## src/rtl/stack_pc_if.sv

```systemverilog
// stack_pc_if: control/status bundle for stack_pc_param
// master drives push/pop/jump/jump_addr/pc_inc/pc_load/pc_sel/data_in/err_clr;
// slave returns data_out/pc/depth/full/empty/ovf_err/udf_err.
interface stack_pc_if #(
    parameter int NIBBLES = 3,
    parameter int DEPTH   = 8
);
    localparam int PW = 4 * NIBBLES;
    localparam int SW = NIBBLES > 1 ? $clog2(NIBBLES) : 1;
    localparam int CW = $clog2(DEPTH + 1);
    logic          push;
    logic          pop;
    logic          jump;
    logic [PW-1:0] jump_addr;
    logic          pc_inc;
    logic          pc_load;
    logic [SW-1:0] pc_sel;
    logic [3:0]    data_in;
    logic          err_clr;
    logic [3:0]    data_out;
    logic [PW-1:0] pc;
    logic [CW-1:0] depth;
    logic          full;
    logic          empty;
    logic          ovf_err;
    logic          udf_err;
    modport master (
        output push, pop, jump, jump_addr, pc_inc, pc_load, pc_sel, data_in, err_clr,
        input  data_out, pc, depth, full, empty, ovf_err, udf_err
    );
    modport slave (
        input  push, pop, jump, jump_addr, pc_inc, pc_load, pc_sel, data_in, err_clr,
        output data_out, pc, depth, full, empty, ovf_err, udf_err
    );
endinterface

```

## src/rtl/stack_pc_param.sv

```systemverilog
// stack_pc_param: nibble-addressable program counter with a call/return stack
// clk, reset_n (sync, active-low); bus (slave): one operation per cycle,
// priority pc_load > push(+jump) > pop > jump > pc_inc; sticky ovf/udf flags.
module stack_pc_param #(
    parameter int NIBBLES   = 3,
    parameter int DEPTH     = 8,
    parameter int WRAP_MODE = 0
) (
    input logic        clk,
    input logic        reset_n,
    stack_pc_if.slave  bus
);
    localparam int PW = 4 * NIBBLES;
    localparam int CW = $clog2(DEPTH + 1);
    localparam int SW = NIBBLES > 1 ? $clog2(NIBBLES) : 1;
    logic [PW-1:0] stack [DEPTH];
    logic [PW-1:0] pc;
    logic [PW-1:0] top;
    logic [CW-1:0] depth;
    logic [3:0]    nib;
    logic          ovf, udf, full, empty;
    assign full  = depth == CW'(DEPTH);
    assign empty = depth == '0;
    // Newest entry lives at index depth-1; out-of-range selects read as zero.
    always_comb begin
        top = '0;
        nib = '0;
        for (int i = 0; i < DEPTH; i++)
            if (depth == CW'(i + 1)) top = stack[i];
        for (int n = 0; n < NIBBLES; n++)
            if (bus.pc_sel == SW'(n)) nib = pc[n*4 +: 4];
    end
    always_ff @(posedge clk) begin
        if (!reset_n) begin
            pc    <= '0;
            depth <= '0;
            ovf   <= 1'b0;
            udf   <= 1'b0;
            for (int i = 0; i < DEPTH; i++) stack[i] <= '0;
        end else begin
            // Clear first so a same-cycle set event below takes precedence.
            if (bus.err_clr) begin
                ovf <= 1'b0;
                udf <= 1'b0;
            end
            if (bus.pc_load) begin
                for (int n = 0; n < NIBBLES; n++)
                    if (bus.pc_sel == SW'(n)) pc[n*4 +: 4] <= bus.data_in;
            end else if (bus.push) begin
                if (!full) begin
                    for (int i = 0; i < DEPTH; i++)
                        if (depth == CW'(i)) stack[i] <= pc;
                    depth <= depth + CW'(1);
                    if (bus.jump) pc <= bus.jump_addr;
                end else begin
                    ovf <= 1'b1;
                    if (WRAP_MODE != 0) begin
                        for (int i = 0; i < DEPTH - 1; i++) stack[i] <= stack[i+1];
                        stack[DEPTH-1] <= pc;
                        if (bus.jump) pc <= bus.jump_addr;
                    end
                end
            end else if (bus.pop) begin
                if (!empty) begin
                    pc    <= top;
                    depth <= depth - CW'(1);
                end else begin
                    udf <= 1'b1;
                end
            end else if (bus.jump) begin
                pc <= bus.jump_addr;
            end else if (bus.pc_inc) begin
                pc <= pc + PW'(1);
            end
        end
    end
    assign bus.pc       = pc;
    assign bus.depth    = depth;
    assign bus.full     = full;
    assign bus.empty    = empty;
    assign bus.ovf_err  = ovf;
    assign bus.udf_err  = udf;
    assign bus.data_out = nib;
endmodule

```

## src/flat_wrapper.sv

```systemverilog
// flat-port wrapper written by rule: the top's interface ports become plain ports
module stack_pc_param_flat 
#(
    parameter int NIBBLES   = 3,
    parameter int DEPTH     = 8,
    parameter int WRAP_MODE = 0
)
  (clk, reset_n, bus_push, bus_pop, bus_jump, bus_jump_addr, bus_pc_inc, bus_pc_load, bus_pc_sel, bus_data_in, bus_err_clr, bus_data_out, bus_pc, bus_depth, bus_full, bus_empty, bus_ovf_err, bus_udf_err);
  stack_pc_if #(.NIBBLES(NIBBLES), .DEPTH(DEPTH)) bus_i ();
  input logic clk;
  input logic reset_n;
  input wire logic [$bits(bus_i.push)-1:0] bus_push;
  input wire logic [$bits(bus_i.pop)-1:0] bus_pop;
  input wire logic [$bits(bus_i.jump)-1:0] bus_jump;
  input wire logic [$bits(bus_i.jump_addr)-1:0] bus_jump_addr;
  input wire logic [$bits(bus_i.pc_inc)-1:0] bus_pc_inc;
  input wire logic [$bits(bus_i.pc_load)-1:0] bus_pc_load;
  input wire logic [$bits(bus_i.pc_sel)-1:0] bus_pc_sel;
  input wire logic [$bits(bus_i.data_in)-1:0] bus_data_in;
  input wire logic [$bits(bus_i.err_clr)-1:0] bus_err_clr;
  output wire logic [$bits(bus_i.data_out)-1:0] bus_data_out;
  output wire logic [$bits(bus_i.pc)-1:0] bus_pc;
  output wire logic [$bits(bus_i.depth)-1:0] bus_depth;
  output wire logic [$bits(bus_i.full)-1:0] bus_full;
  output wire logic [$bits(bus_i.empty)-1:0] bus_empty;
  output wire logic [$bits(bus_i.ovf_err)-1:0] bus_ovf_err;
  output wire logic [$bits(bus_i.udf_err)-1:0] bus_udf_err;
  assign bus_i.push = bus_push;
  assign bus_i.pop = bus_pop;
  assign bus_i.jump = bus_jump;
  assign bus_i.jump_addr = bus_jump_addr;
  assign bus_i.pc_inc = bus_pc_inc;
  assign bus_i.pc_load = bus_pc_load;
  assign bus_i.pc_sel = bus_pc_sel;
  assign bus_i.data_in = bus_data_in;
  assign bus_i.err_clr = bus_err_clr;
  assign bus_data_out = bus_i.data_out;
  assign bus_pc = bus_i.pc;
  assign bus_depth = bus_i.depth;
  assign bus_full = bus_i.full;
  assign bus_empty = bus_i.empty;
  assign bus_ovf_err = bus_i.ovf_err;
  assign bus_udf_err = bus_i.udf_err;
  stack_pc_param #(.NIBBLES(NIBBLES), .DEPTH(DEPTH), .WRAP_MODE(WRAP_MODE)) u_core (.clk(clk), .reset_n(reset_n), .bus(bus_i));
endmodule
```

## config.mk

```make
export PLATFORM = asap7
export DESIGN_NAME = stack_pc_param_flat
export DESIGN_NICKNAME = d
export VERILOG_FILES = /design/src/rtl/stack_pc_if.sv /design/src/rtl/stack_pc_param.sv /design/src/flat_wrapper.sv
export SDC_FILE = /design/constraint.sdc
export NUM_CORES = 1
export LEC_CHECK = 0
export BUFFER_PORTS_ARGS = -buffer_cell BUFx2_ASAP7_75t_R
export CELL_PAD_IN_SITES_DETAIL_PLACEMENT = 1
export CELL_PAD_IN_SITES_GLOBAL_PLACEMENT = 1
export CORE_AREA = 1.2 1.2 12.7 15.8
export CORNER = BC
export CTS_BUF_LIST = BUFx4_ASAP7_75t_R
export CTS_CLUSTER_DIAMETER = 10
export DETAILED_ROUTE_END_ITERATION = 10
export DIE_AREA = 0 0 13.9 17
export PLACE_DENSITY_LB_ADDON = 0.2
export SLEW_MARGIN = 10
export SYNTH_ARGS = -nofsm -noshare
export SYNTH_HDL_FRONTEND = slang
export SYNTH_SLANG_ARGS = --single-unit
export TNS_END_PERCENT = 50
```

## constraint.sdc

```tcl
# times in ps, capacitances in fF
create_clock -name clk -period 500 [get_ports clk]
set_input_delay 25 -clock clk [delete_from_list [all_inputs] [get_ports clk]]
set_output_delay 25 -clock clk [all_outputs]
set_load 1 [all_outputs]
```

After elaboration in Yosys (flattened, before gate mapping)
Memories as Yosys holds them, arrays and structs flattened.
Cells that the tools add are included.
- bits in registers: 18
- bits in latches: 0
- bits in writable memories: 96
- memory bits (read-only): 0
- input bits: 26
- output and inout bits: 24
- logic and storage cells: 137
- memories kept: 1
- memories (memory ; words ; width ; rd ports ; clocked after memory_dff ; write ports ; RTL line ; RTL):
    u_core.stack ; 8 ; 12 ; 8 ; 0 ; 8 ; stack_pc_param.sv:16 ; logic [PW-1:0] stack [DEPTH];
- $add $sub $neg: 3
- multiply operators: 0
- divide/modulo/power cells: 0
- order comparisons: 0
- equal/unequal tests: 18
- shift operators: 0
- multiplexer cells: 92
- bitwise logic cells: 9
- reductions and logical operators: 8
- operators with widths (kind ; count):
    $mux 12 ; 24
    $mux 1 ; 58
    $mux 4 ; 10
    $eq 4x3->1 const B ; 4
    $reduce_and 5->1 ; 3
    $add 12x1->12 const B ; 1
    $eq 4x2->1 const B ; 2
    $or 1x1->1 ; 8
    $ne 2x1->1 const B ; 3
    $add 4x1->4 const B ; 1
    $eq 4x1->1 const B ; 1
    $eq 4x4->1 const B ; 1
    $logic_not 4->1 ; 1
    $ne 2x2->1 const B ; 2
    $ne 4x4->1 const B ; 1
    $reduce_and 4->1 ; 1
    $reduce_bool 4->1 ; 1
    $sub 4x1->4 const B ; 1
    $ne 3x1->1 const B ; 1
    $ne 3x3->1 const B ; 1
    $eq 2x1->1 const B ; 1
    $eq 2x2->1 const B ; 1
    $logic_not 2->1 ; 1
    $reduce_bool 2->1 ; 1
    $not 1->1 ; 1

Longest topological paths before layout
Gate-level depths: netlist of the first run.
- depth in word-level cells: 13
- depth in mapped cells: 9
- gate-level depth less buffers: 7

Worst setup path before layout of the first run
OpenSTA, ideal clock, no wires.
- path kind: flip-flop to flip-flop
- from: register u_core.depth[1] (netlist: u_core.bus.depth[1])
- to: memory u_core.stack[1][47] in the netlist's numbering
- library setup time: 15.2 ps
- arrival: 188.4 ps
- data required time: 484.8 ps
- path slack: 296.4 ps
- cell stages (with the launch flop): 8
- buffers on the path: 3
- clock period less this slack: 203.6 ps
- path through: DFFHQNx1 BUFx3 OR4x1 OR3x1 BUFx3 BUFx3 NAND2x1 OA211x2
- RTL lines (item ; RTL line ; RTL):
    start, declared ; stack_pc_param.sv:19 ; logic [CW-1:0] depth;
    start signal, assigned ; stack_pc_param.sv:53 ; depth <= depth + CW'(1);
    start signal, assigned ; stack_pc_param.sv:66 ; depth <= depth - CW'(1);
    end, declared ; stack_pc_param.sv:16 ;

==> key figures, run 1 <==
Layout
  • Fillers: roughly 1,100
  • Fin nets: 674
  • # diodes: 0
  • Final instance area: 91.7 um^2
  • Share of cells above drive strength 1: 0.322
  • Area of the multi-input gates: ~47 um^2
  • P&R area growth vs syn: 4.92%
  • Sequential cell area: roughly 33 um^2
  • Post-route insts no fill: between 700 and 800

Synth
  • Yosys top cell area share: 0.380
  • Main synth FF type: DFFHQNx1
  • Cells after synthesis: between 600 and 700
  • Top cells by area, synth: DFFHQNx1 38%, OAI21x1 10%, OR3x1 8.3%
  • Synth async-reset ratio: 0
  • Synth Net Count: between 600 and 700
  • Synthesis-stage register bit count: 114
  • Mean post-synth cell area: approximately 0.14 um^2
  • Mapped cell area: between 80 and 90 um^2
  • Register area share after synthesis: 0.380
  • Leading area contributor after synthesis: DFFHQNx1
  • Number of library cell types mapped by synthesis: 37
  • Syn. warnings: 1

GRT
  • First-pass GRT wire length: around 3400 um
  • Vias in the first global route: 6,074
  • Largest net degree at the start of global routing: 45
  • Global route total overflow: 0
  • Overall Global Routing Usage: 0.115

Detailed routing
  • Initial DRC count: about 190
  • Via Count: about 6,400
  • Residual DRC: 0
  • Final wirelength: around 2200 um
  • WL/cell: roughly 2.9 um
  • TritonRoute pass-1 iters: 4
  • Post-route ant nets: 0
  • DR vias/cell: 8.29

Clock network
  • H-tree lvl count: 4
  • Worst skew pair latency: 55 ps
  • Worst-path clk slew: roughly 16 ps
  • Clock root buffer: BUFx4
  • CTS tree: built
  • Post-CTS resize count: 0
  • CTS Sinks: between 100 and 150
  • CTS Buf Count: 17
  • CTS Buffer Depth: 2

Worst setup path
  • Slowest CP cell: OR3x1
  • Worst path max stage delay: between 80 and 90 ps
  • Kind of critical path: flop to flop
  • Startpoint Class: flop
  • Endpoint class of the critical path: flop
  • Cell count of the worst reg-to-reg path: 5
  • RR Startpoint: u_core.bus.depth[3]
  • Critical Path Start: u_core.bus.depth[3]
  • Crit path required time: 545 ps
  • CP Max Fanout: 24
  • WP data arrival: around 330 ps
  • CP cell instances: INVx6 -> OR4x1 -> OR3x1 -> NAND2x1 -> OA211x2

STA
  • Actual slew at the worst max-slew pin: approximately 180 ps
  • Worst Skew: 3.83 ps
  • Setup WS post-layout: 216 ps
  • Final Cycle Share: 0.568
  • Rel. slew slack: 0.428
  • Final TNS setup: 0 ps
  • Setup Viol. Count Final: 0
  • Fmax: ~3500 MHz
  • RSZ-0062 raised after global routing: no
  • Max-slew violation count: 0
  • Fin crit period: around 280 ps
  • Final Hold Viols: 0

Power and ir drop
  • PD cells: slightly above 8000 nW/um^2
  • LEAKAGE: approximately 55 nW
  • IR drop worst, VDD: about 1.8 mV

Die
  • Cell Rows: 53
  • Die H: between 15 and 20 um
  • I/O pin count: 50
  • Initial Utilization: 0.533
  • Die area: 236 um^2
  • Area of the core: between 150 and 200 um^2
  • Die X: 13.9 um

Placed design
  • Port bufs: between 40 and 50
  • Placed cells: roughly 730
  • Post-DP HPWL: approximately 1600 um
  • DP Worst Slack: ~210 ps
  • Final Wtd Congestion: just under 0.6
  • DP Area: 88.7 um^2

Min path
  • HP Class: input pin to flop
  • HP Start: bus_err_clr
  • Worst hold path stage count: 4

Run
  • Max_cap viols: 0

Outcome
  • Run status: finished, final reports clean
## worst paths after layout
kind                          to  slack, ps
min reg2reg  u_core.stack[0][21]         43
min           u_core.bus.ovf_err          4
max          u_core.stack[1][40]        216
max reg2reg  u_core.stack[1][40]        216
## final cells by class
class                      count  area share
multi-input combinational    435       0.516
sequential                   114       0.363
timing repair buffer          51      0.0407
tap                          106      0.0337
clock buffer                  18      0.0200
inverter                      29      0.0151
clock inverter                14      0.0122
## critical path, delay by kind of cell (launching register included)
family / cells / cell delay, ps
flops: 1 / 68
simple gates: 3 / 162
buf+inv: 1 / 13
compound gates: 1 / 23
## report_power, final
| group | total [W] | switching (W) | internal, W |
|---|---|---|---|
| clock network | 0.000248 | 0.000147 | 0.000100 |
| registers | 0.000386 | 0.0000300 | 0.000356 |
| logic | 0.000109 | 0.0000600 | 0.0000490 |
## logic make-up (layout without fill, tap and decap cells)
kind of cell	count (synthesis)	in the layout	synth area share
AOI/OAI and AO/OA	219	219	0.308
and+or+nand+nor	206	206	0.214
DFF	114	114	0.380
buffers and inverters	97	112	0.0786
xor gates and xnor gates	10	10	0.0185
## per-layer routing
metal  routed length, um  track usage
M6                     0            0
M7                     0            0
M5                    26       0.0192
M2                   822        0.247
M4                   179       0.0274
M3                  1190        0.261
## cells in the final DEF, fill, tap and decap left out, drive strengths merged
cell type | synthesis | layout
AND3 | 13 | 13
AND5 | 2 | 2
OR5 | 2 | 2
AO221 | 12 | 12
OR2 | 4 | 4
OAI21 | 76 | 76
AO21 | 17 | 17
INV | 29 | 43
BUF | 68 | 69
OR4 | 9 | 9
OA222 | 10 | 10
DFFHQN | 114 | 114
NOR3 | 2 | 2
OA211 | 40 | 40
AOI21 | 11 | 11
XOR2 | 1 | 1
AOI211 | 3 | 3
OA21 | 17 | 17
OAI22 | 8 | 8
NAND2 | 53 | 53
OR3 | 87 | 87
AOI221 | 1 | 1
XNOR2 | 9 | 9
OA22 | 24 | 24
AND4 | 9 | 9
AND2 | 17 | 17
NOR2 | 8 | 8
## per-stage QoR
step	utilization	total power (W)	hold WS (ps)
final	0.560	0.000742	3.92
after global routing	0.560	0.000759	2.05
after CTS	0.560	0.000743	2.86
after detailed placement	0.541	0.000506	42.4
after global placement	0.541	0.000504	41.8
after floorplan	-	0.000487	34.7
## repair_timing
| action | CTS | global route |
|---|---|---|
| hold buffers | 1 | 0 |
| setup endpoints to repair | 0 | 0 |
| setup buffers | 0 | 0 |
| hold endpoints to repair | 2 | 0 |
## synth_stat cells (all sizes together) (2+ instances only)
cell and instances:
DFFHQN 114, OR3 87, OAI21 76, BUF 68
NAND2 53, OA211 40, INV 29, OA22 24
AND2 17, AO21 17, OA21 17, AND3 13
AO221 12, AOI21 11, OA222 10, AND4 9
OR4 9, XNOR2 9, NOR2 8, OAI22 8
OR2 4, AOI211 3, AND5 2, NOR3 2
OR5 2
## flip-flops by register name, indices dropped and copies added (netlist names)
name                cells
u_core.bus.depth        4
u_core.bus.udf_err      1
u_core.stack           96
u_core.bus.ovf_err      1
u_core.bus.pc          12
Power figures use the tool's default switching activity.
==> inputs of run 2 (changes only) <==
--- a/config.mk
+++ b/config.mk
@@ -8,12 +8,12 @@
 export BUFFER_PORTS_ARGS = -buffer_cell BUFx2_ASAP7_75t_R
 export CELL_PAD_IN_SITES_DETAIL_PLACEMENT = 1
 export CELL_PAD_IN_SITES_GLOBAL_PLACEMENT = 1
-export CORE_AREA = 1.2 1.2 12.7 15.8
+export CORE_AREA = 1.2 1.2 13.2 16.3
 export CORNER = BC
 export CTS_BUF_LIST = BUFx4_ASAP7_75t_R
 export CTS_CLUSTER_DIAMETER = 10
 export DETAILED_ROUTE_END_ITERATION = 10
-export DIE_AREA = 0 0 13.9 17
+export DIE_AREA = 0 0 14.4 17.5
 export PLACE_DENSITY_LB_ADDON = 0.2
 export SLEW_MARGIN = 10
 export SYNTH_ARGS = -nofsm -noshare
==> constraint.sdc (replaced) <==
# times in ps, capacitances in fF
create_clock -name clk -period 290 [get_ports clk]
set_input_delay 14.5 -clock clk [delete_from_list [all_inputs] [get_ports clk]]
set_output_delay 14.5 -clock clk [all_outputs]
set_load 1 [all_outputs]
==> run 2 against run 1 <==
Non-clock buffer count increased by 38. Wire length increased by 7.0%. Register-to-register slack got worse by 180 ps. Total power increased by 71%. Count of clock-buffer cells in the layout increased by 2. Die area increased by 6.6%. Sequential cell count unchanged. Sequential power increased by 64%. Setup slack got worse by 180 ps. Clock skew increased by 1.9 ps. Maximum frequency increased by 9.8%.
==> key figures, run 2 (same netlist as run 1, synthesis figures left out) <==
Placed design
  • DP Area: slightly above 90 um^2
  • Post-DP HPWL: between 1500 and 2000 um
  • Placed cells: between 700 and 800
  • Final Wtd Congestion: between 0.5 and 0.6
  • Port bufs: 49

STA
  • Final Hold Viols: 0
  • RSZ-0062 raised after global routing: no
  • Final TNS setup: 0 ps
  • Actual slew at the worst max-slew pin: approximately 120 ps
  • Fin crit period: roughly 260 ps
  • Setup Viol. Count Final: 0
  • Final Cycle Share: 0.891
  • Fmax: around 3900 MHz
  • Rel. slew slack: 0.629
  • Worst Skew: roughly 5.7 ps
  • Max-slew violation count: 0

Detailed routing
  • WL M4: 201 um
  • M3 WL: 1240 um
  • WL M2: 840 um
  • TritonRoute pass-1 iters: 4
  • Initial DRC count: ~170
  • Final wirelength: 2370 um
  • WL/cell: 2.94 um
  • Post-route ant nets: 0
  • DR vias/cell: roughly 8.3
  • Residual DRC: 0
  • Via Count: between 6,000 and 7,000

Worst setup path
  • Startpoint Class: flop
  • Worst path max stage delay: 65 ps
  • Slowest CP cell: DFFHQNx1
  • Kind of critical path: flop to flop
  • CP cell instances: AND3x2 -> NAND2x2 -> INVx3 -> AND2x4 -> OR4x1 -> AO221x1 -> BUFx2 -> OA211x2
  • CP Max Fanout: 13
  • WP data arrival: ~310 ps
  • Endpoint class of the critical path: flop
  • Crit path required time: approximately 340 ps

Layout
  • Most frequent cells in the layout: 114 x DFFHQNx1, 83 x OR3x1, 76 x OAI21x1, 69 x BUFx2, 52 x NAND2x1
  • Largest Register: u_core.stack
  • Max reg flops: between 90 and 100
  • Fin nets: 712
  • P&R area growth vs syn: 8.32%
  • # diodes: 0
  • Share of cells above drive strength 1: 0.357
  • Most common cell after layout, fill and taps aside: DFFHQNx1
  • Post-route insts no fill: slightly above 800
  • Top Registers: u_core.stack (96), u_core.bus.pc (12), u_core.bus.depth (4)
  • Final instance area: about 95 um^2
  • Post-layout util: 0.534

Clock network
  • Total setup buffers inserted after CTS: 0
  • Clock root buffer: BUFx4
  • CTS Sinks: around 110
  • CTS Buffer Depth: 2
  • Worst-path clk slew: 16 ps
  • Worst skew pair latency: between 50 and 60 ps
  • CTS tree: built
  • H-tree lvl count: 4
  • CTS Buf Count: 17

GRT
  • First-pass GRT wire length: approximately 3500 um
  • Largest net degree at the start of global routing: 39
  • Global route total overflow: 0
  • Vias in the first global route: between 6,000 and 7,000
  • Overall Global Routing Usage: 0.113

Die
  • I/O pin count: 50
  • Die area: approximately 250 um^2
  • Initial Utilization: 0.493
  • Die H: around 18 um
  • Die X: 14.4 um
  • Cell Rows: 55
  • Area of the core: 177 um^2

Power and ir drop
  • PD cells: between 10,000 and 15,000 nW/um^2
  • IR drop worst, VDD: 2.64 mV
  • LEAKAGE: between 50 and 60 nW
  • Pwr Total: ~0.0013 W

Outcome
  • Run status: finished, final reports clean

Min path
  • HP Class: input pin to flop

Run
  • Max_cap viols: 0
run 2: changes by cell type in the layout (fill, tap and decap cells not counted), sizes merged:
| cell | previous run | this run |
|---|---|---|
| INV | 43 | 39 |
| BUF | 69 | 109 |
run 2: stage by stage:
step	hold slack (ps)	setup slack, ps
after CTS	0.328	34.0
after global placement	38.8	44.7
after global routing	0.533	25.1
final	3.57	31.5
after detailed placement	38.2	40.1
after floorplan	24.2	86.4
run 2: what timing repair did:
action                                 in CTS  in global routing
endpoints found under the hold margin      13                  2
resized for setup                           0                  0
hold buffers                               18                  2
run 2: critical path: cells and delay by family, from the launching register on:
family | cells | cell delay, ps
AOI/OAI and AO/OA | 2 | 50
DFF | 1 | 65
and+or+nand+nor | 4 | 116
buffers and inverters | 2 | 22
run 2: path summary, 6_finish.rpt:
path	startpoint	endpoint	slack [ps]	cells past startpoint
worst max-delay path	u_core.bus.depth[1]	u_core.bus.pc[11]	32	8
worst min-delay path	bus_err_clr	u_core.bus.udf_err	4	5
worst max register to register	u_core.bus.depth[1]	u_core.bus.pc[11]	32	8
worst min register to register	u_core.stack[1][22]	u_core.stack[1][22]	43	2
run 2: report_power, final:
group	leakage, nW	switching [W]	internal [W]	total, W
sequential	18.7	0.0000204	0.000614	0.000634
clock	1.88	0.000225	0.000175	0.000399
combinational	37.1	0.000140	0.0000981	0.000238
total	57.7	0.000385	0.000887	0.00127
run 2: area by class of cell:
cell class	count	area (um^2)
Multi-Input combinational cell	435	47.3
Clock inverter	10	0.612
Timing Repair Buffer	89	6.90
Sequential cell	114	33.2
Fill cell	1203	82.6
Clock buffer	20	2.04
Inverter	29	1.39
Tap cell	110	3.21
run 2: metal layers:
| metal | up-vias | global-route usage | share of wire |
|---|---|---|---|
| M1 | 2428 | - | - |
| M2 | 3763 | 0.235 | 0.35 |
| M3 | 425 | 0.248 | 0.52 |
| M4 | 82 | 0.0256 | 0.085 |
| M5 | 0 | 0.0407 | 0.040 |
| M6 | 0 | 0 | 0 |
| M7 | - | 0 | 0 |
==> inputs of run 3 (changes only) <==
--- a/config.mk
+++ b/config.mk
@@ -5,6 +5,7 @@
 export SDC_FILE = /design/constraint.sdc
 export NUM_CORES = 1
 export LEC_CHECK = 0
+export ABC_CLOCK_PERIOD_IN_PS = 290
 export BUFFER_PORTS_ARGS = -buffer_cell BUFx2_ASAP7_75t_R
 export CELL_PAD_IN_SITES_DETAIL_PLACEMENT = 1
 export CELL_PAD_IN_SITES_GLOBAL_PLACEMENT = 1
@@ -14,7 +15,9 @@
 export CTS_CLUSTER_DIAMETER = 10
 export DETAILED_ROUTE_END_ITERATION = 10
 export DIE_AREA = 0 0 14.4 17.5
+export GPL_ROUTABILITY_DRIVEN = 0
 export PLACE_DENSITY_LB_ADDON = 0.2
+export RECOVER_POWER = 25
 export SLEW_MARGIN = 10
 export SYNTH_ARGS = -nofsm -noshare
 export SYNTH_HDL_FRONTEND = slang
==> run 3 against run 2 <==
Utilization shrank 0.11 points. Sequential cell count is the same. Register-to-register slack lost 6 ps. Largest cell class unchanged. Sequential power is essentially flat. Combinational power is essentially flat. Via count shrank 0.21%. Global-route usage is the same. Maximum frequency shrank 2.1%. Highest routed layer unchanged. Clock skew shrank 0.50 ps. Hold slack lost 0.12 ps.
==> key figures, run 3 (same netlist as run 1, synthesis figures left out) <==
Clock network
  • Worst skew pair latency: 56 ps
  • CTS Buf Count: 17
  • H-tree lvl count: 4
  • CTS tree: built
  • CTS Buffer Depth: 2
  • Post-CTS resize count: 0
  • Clock root buffer: BUFx4
  • CTS Sinks: between 100 and 150
  • Worst-path clk slew: around 16 ps

GRT
  • First-pass GRT wire length: 3530 um
  • Vias in the first global route: ~6,300
  • Global route total overflow: 0
  • Overall Global Routing Usage: 0.113
  • Largest net degree at the start of global routing: 39

Layout
  • # diodes: 0
  • Post-layout util: 0.533
  • P&R area growth vs syn: 8.11%
  • Max reg flops: between 90 and 100
  • Largest Register: u_core.stack
  • Area of the multi-input gates: roughly 47 um^2
  • Share of cells above drive strength 1: 0.356
  • Fillers: ~1,200
  • Sequential cell area: about 33 um^2
  • Most frequent cells in the layout: 114 x DFFHQNx1, 83 x OR3x1, 81 x BUFx2, 76 x OAI21x1, 52 x NAND2x1
  • Most common cell after layout, fill and taps aside: DFFHQNx1
  • Top Registers: u_core.stack (96), u_core.bus.pc (12), u_core.bus.depth (4)
  • Fin nets: between 700 and 800

Power and ir drop
  • Sw Share: 0.304
  • IR drop worst, VDD: ~2.6 mV
  • Clock power share: 0.316
  • Sequential fraction of design power: 0.499
  • LEAKAGE: between 50 and 60 nW
  • Combinational share of power: 0.185
  • PD cells: approximately 13,000 nW/um^2
  • NetSw: approximately 0.00039 W
  • Int Pwr: 0.000884 W

Worst setup path
  • Kind of critical path: flop to flop
  • Endpoint class of the critical path: flop
  • CP Max Fanout: 13
  • Critical Path Start: u_core.bus.depth[2]
  • Crit path required time: ~340 ps
  • Cell count of the worst reg-to-reg path: 8
  • RR Startpoint: u_core.bus.depth[2]
  • WP data arrival: around 320 ps
  • Startpoint Class: flop

Die
  • Cell Rows: 55
  • Initial Utilization: 0.493
  • Die X: ~14 um
  • I/O pin count: 50
  • Die H: around 18 um
  • Die area: approximately 250 um^2
  • Area of the core: 177 um^2

Min path
  • Worst hold path stage count: 5
  • HP Start: bus_err_clr
  • HP Class: input pin to flop

Detailed routing
  • Residual DRC: 0
  • Via Count: about 6,700
  • Initial DRC count: between 150 and 200
  • WL/cell: 2.94 um
  • DR vias/cell: a little over 8
  • Post-route ant nets: 0
  • Final wirelength: around 2400 um
  • TritonRoute pass-1 iters: 4

STA
  • Fmax: between 3000 and 4000 MHz
  • Final Hold Viols: 0
  • Rel. slew slack: 0.628
  • Actual slew at the worst max-slew pin: around 120 ps
  • Final TNS setup: 0 ps
  • Fin crit period: ~260 ps
  • Setup WS post-layout: 25.8 ps
  • RSZ-0062 raised after global routing: no
  • Max-slew violation count: 0
  • Final Cycle Share: 0.911
  • Hold WS: roughly 3.4 ps
  • Worst Skew: approximately 5.2 ps
  • Setup Viol. Count Final: 0

Outcome
  • Run status: finished, final reports clean

Placed design
  • Port bufs: 49
  • Post-DP HPWL: 1690 um
  • DP Worst Slack: between 40 and 50 ps

Run
  • Max_cap viols: 0
-- run 3: changes by cell type in the layout (fill, tap and decap cells not counted) --
cell | previous run | this run
AND3x1 | 12 | 13
AND3x2 | 1 | 0
BUFx2 | 69 | 81
BUFx3 | 18 | 6
-- run 3: routing by layer --
layer	vias up	GRT usage	wire [um]
M1	2428	-	-
M2	3760	0.235	832
M3	415	0.248	1250
M4	81	0.0256	200
M5	0	0.0407	93
M6	0	0	0
M7	-	0	0
-- run 3: metrics by stage --
step	std cells	cell area, um^2	power (W)
floorplan	646	87.4	0.000840
detailed placement	757	90.6	0.000884
global route	807	94.5	0.00130
finish	807	94.5	0.00127
CTS	805	94.5	0.00127
global placement	757	90.6	0.000881
-- run 3: what timing repair did --
| action | CTS | global route |
|---|---|---|
| setup buffers | 0 | 0 |
| endpoints found under the hold margin | 13 | 2 |
| hold buffers | 18 | 2 |
-- run 3: area by class of cell --
class | count | area share
clock buffer | 20 | 0.0216
clock inverter | 10 | 0.00648
multi-input combinational | 435 | 0.500
timing repair buffer | 89 | 0.0711
inverter | 29 | 0.0147
tap | 110 | 0.0340
sequential | 114 | 0.352
-- run 3: power by group through the flow --
stage | Clock (W) | Sequential [W] | Combinational [W]
6_report | 0.000401 | 0.000634 | 0.000235
5_1_grt | 0.000420 | 0.000634 | 0.000244
3_5_place_dp | 0 | 0.000655 | 0.000229
2_1_floorplan | 0 | 0.000644 | 0.000196
4_1_cts | 0.000404 | 0.000634 | 0.000237
3_3_place_gp | 0 | 0.000654 | 0.000226
-- run 3: final timing paths --
check | end | slack, ps
hold / removal | u_core.bus.udf_err | 3
hold reg to reg | u_core.stack[1][22] | 43
setup reg to reg | u_core.bus.pc[11] | 26
setup / recovery | u_core.bus.pc[11] | 26
-- run 3: critical path, cell delays in order, from the launching register on --
cell and delay (ps):
DFFHQNx1 63, AND3x1 32, NAND2x2 29, INVx3 9, AND2x4 17, OR4x1 44, AO221x1 29, BUFx2 14
OA211x2 21
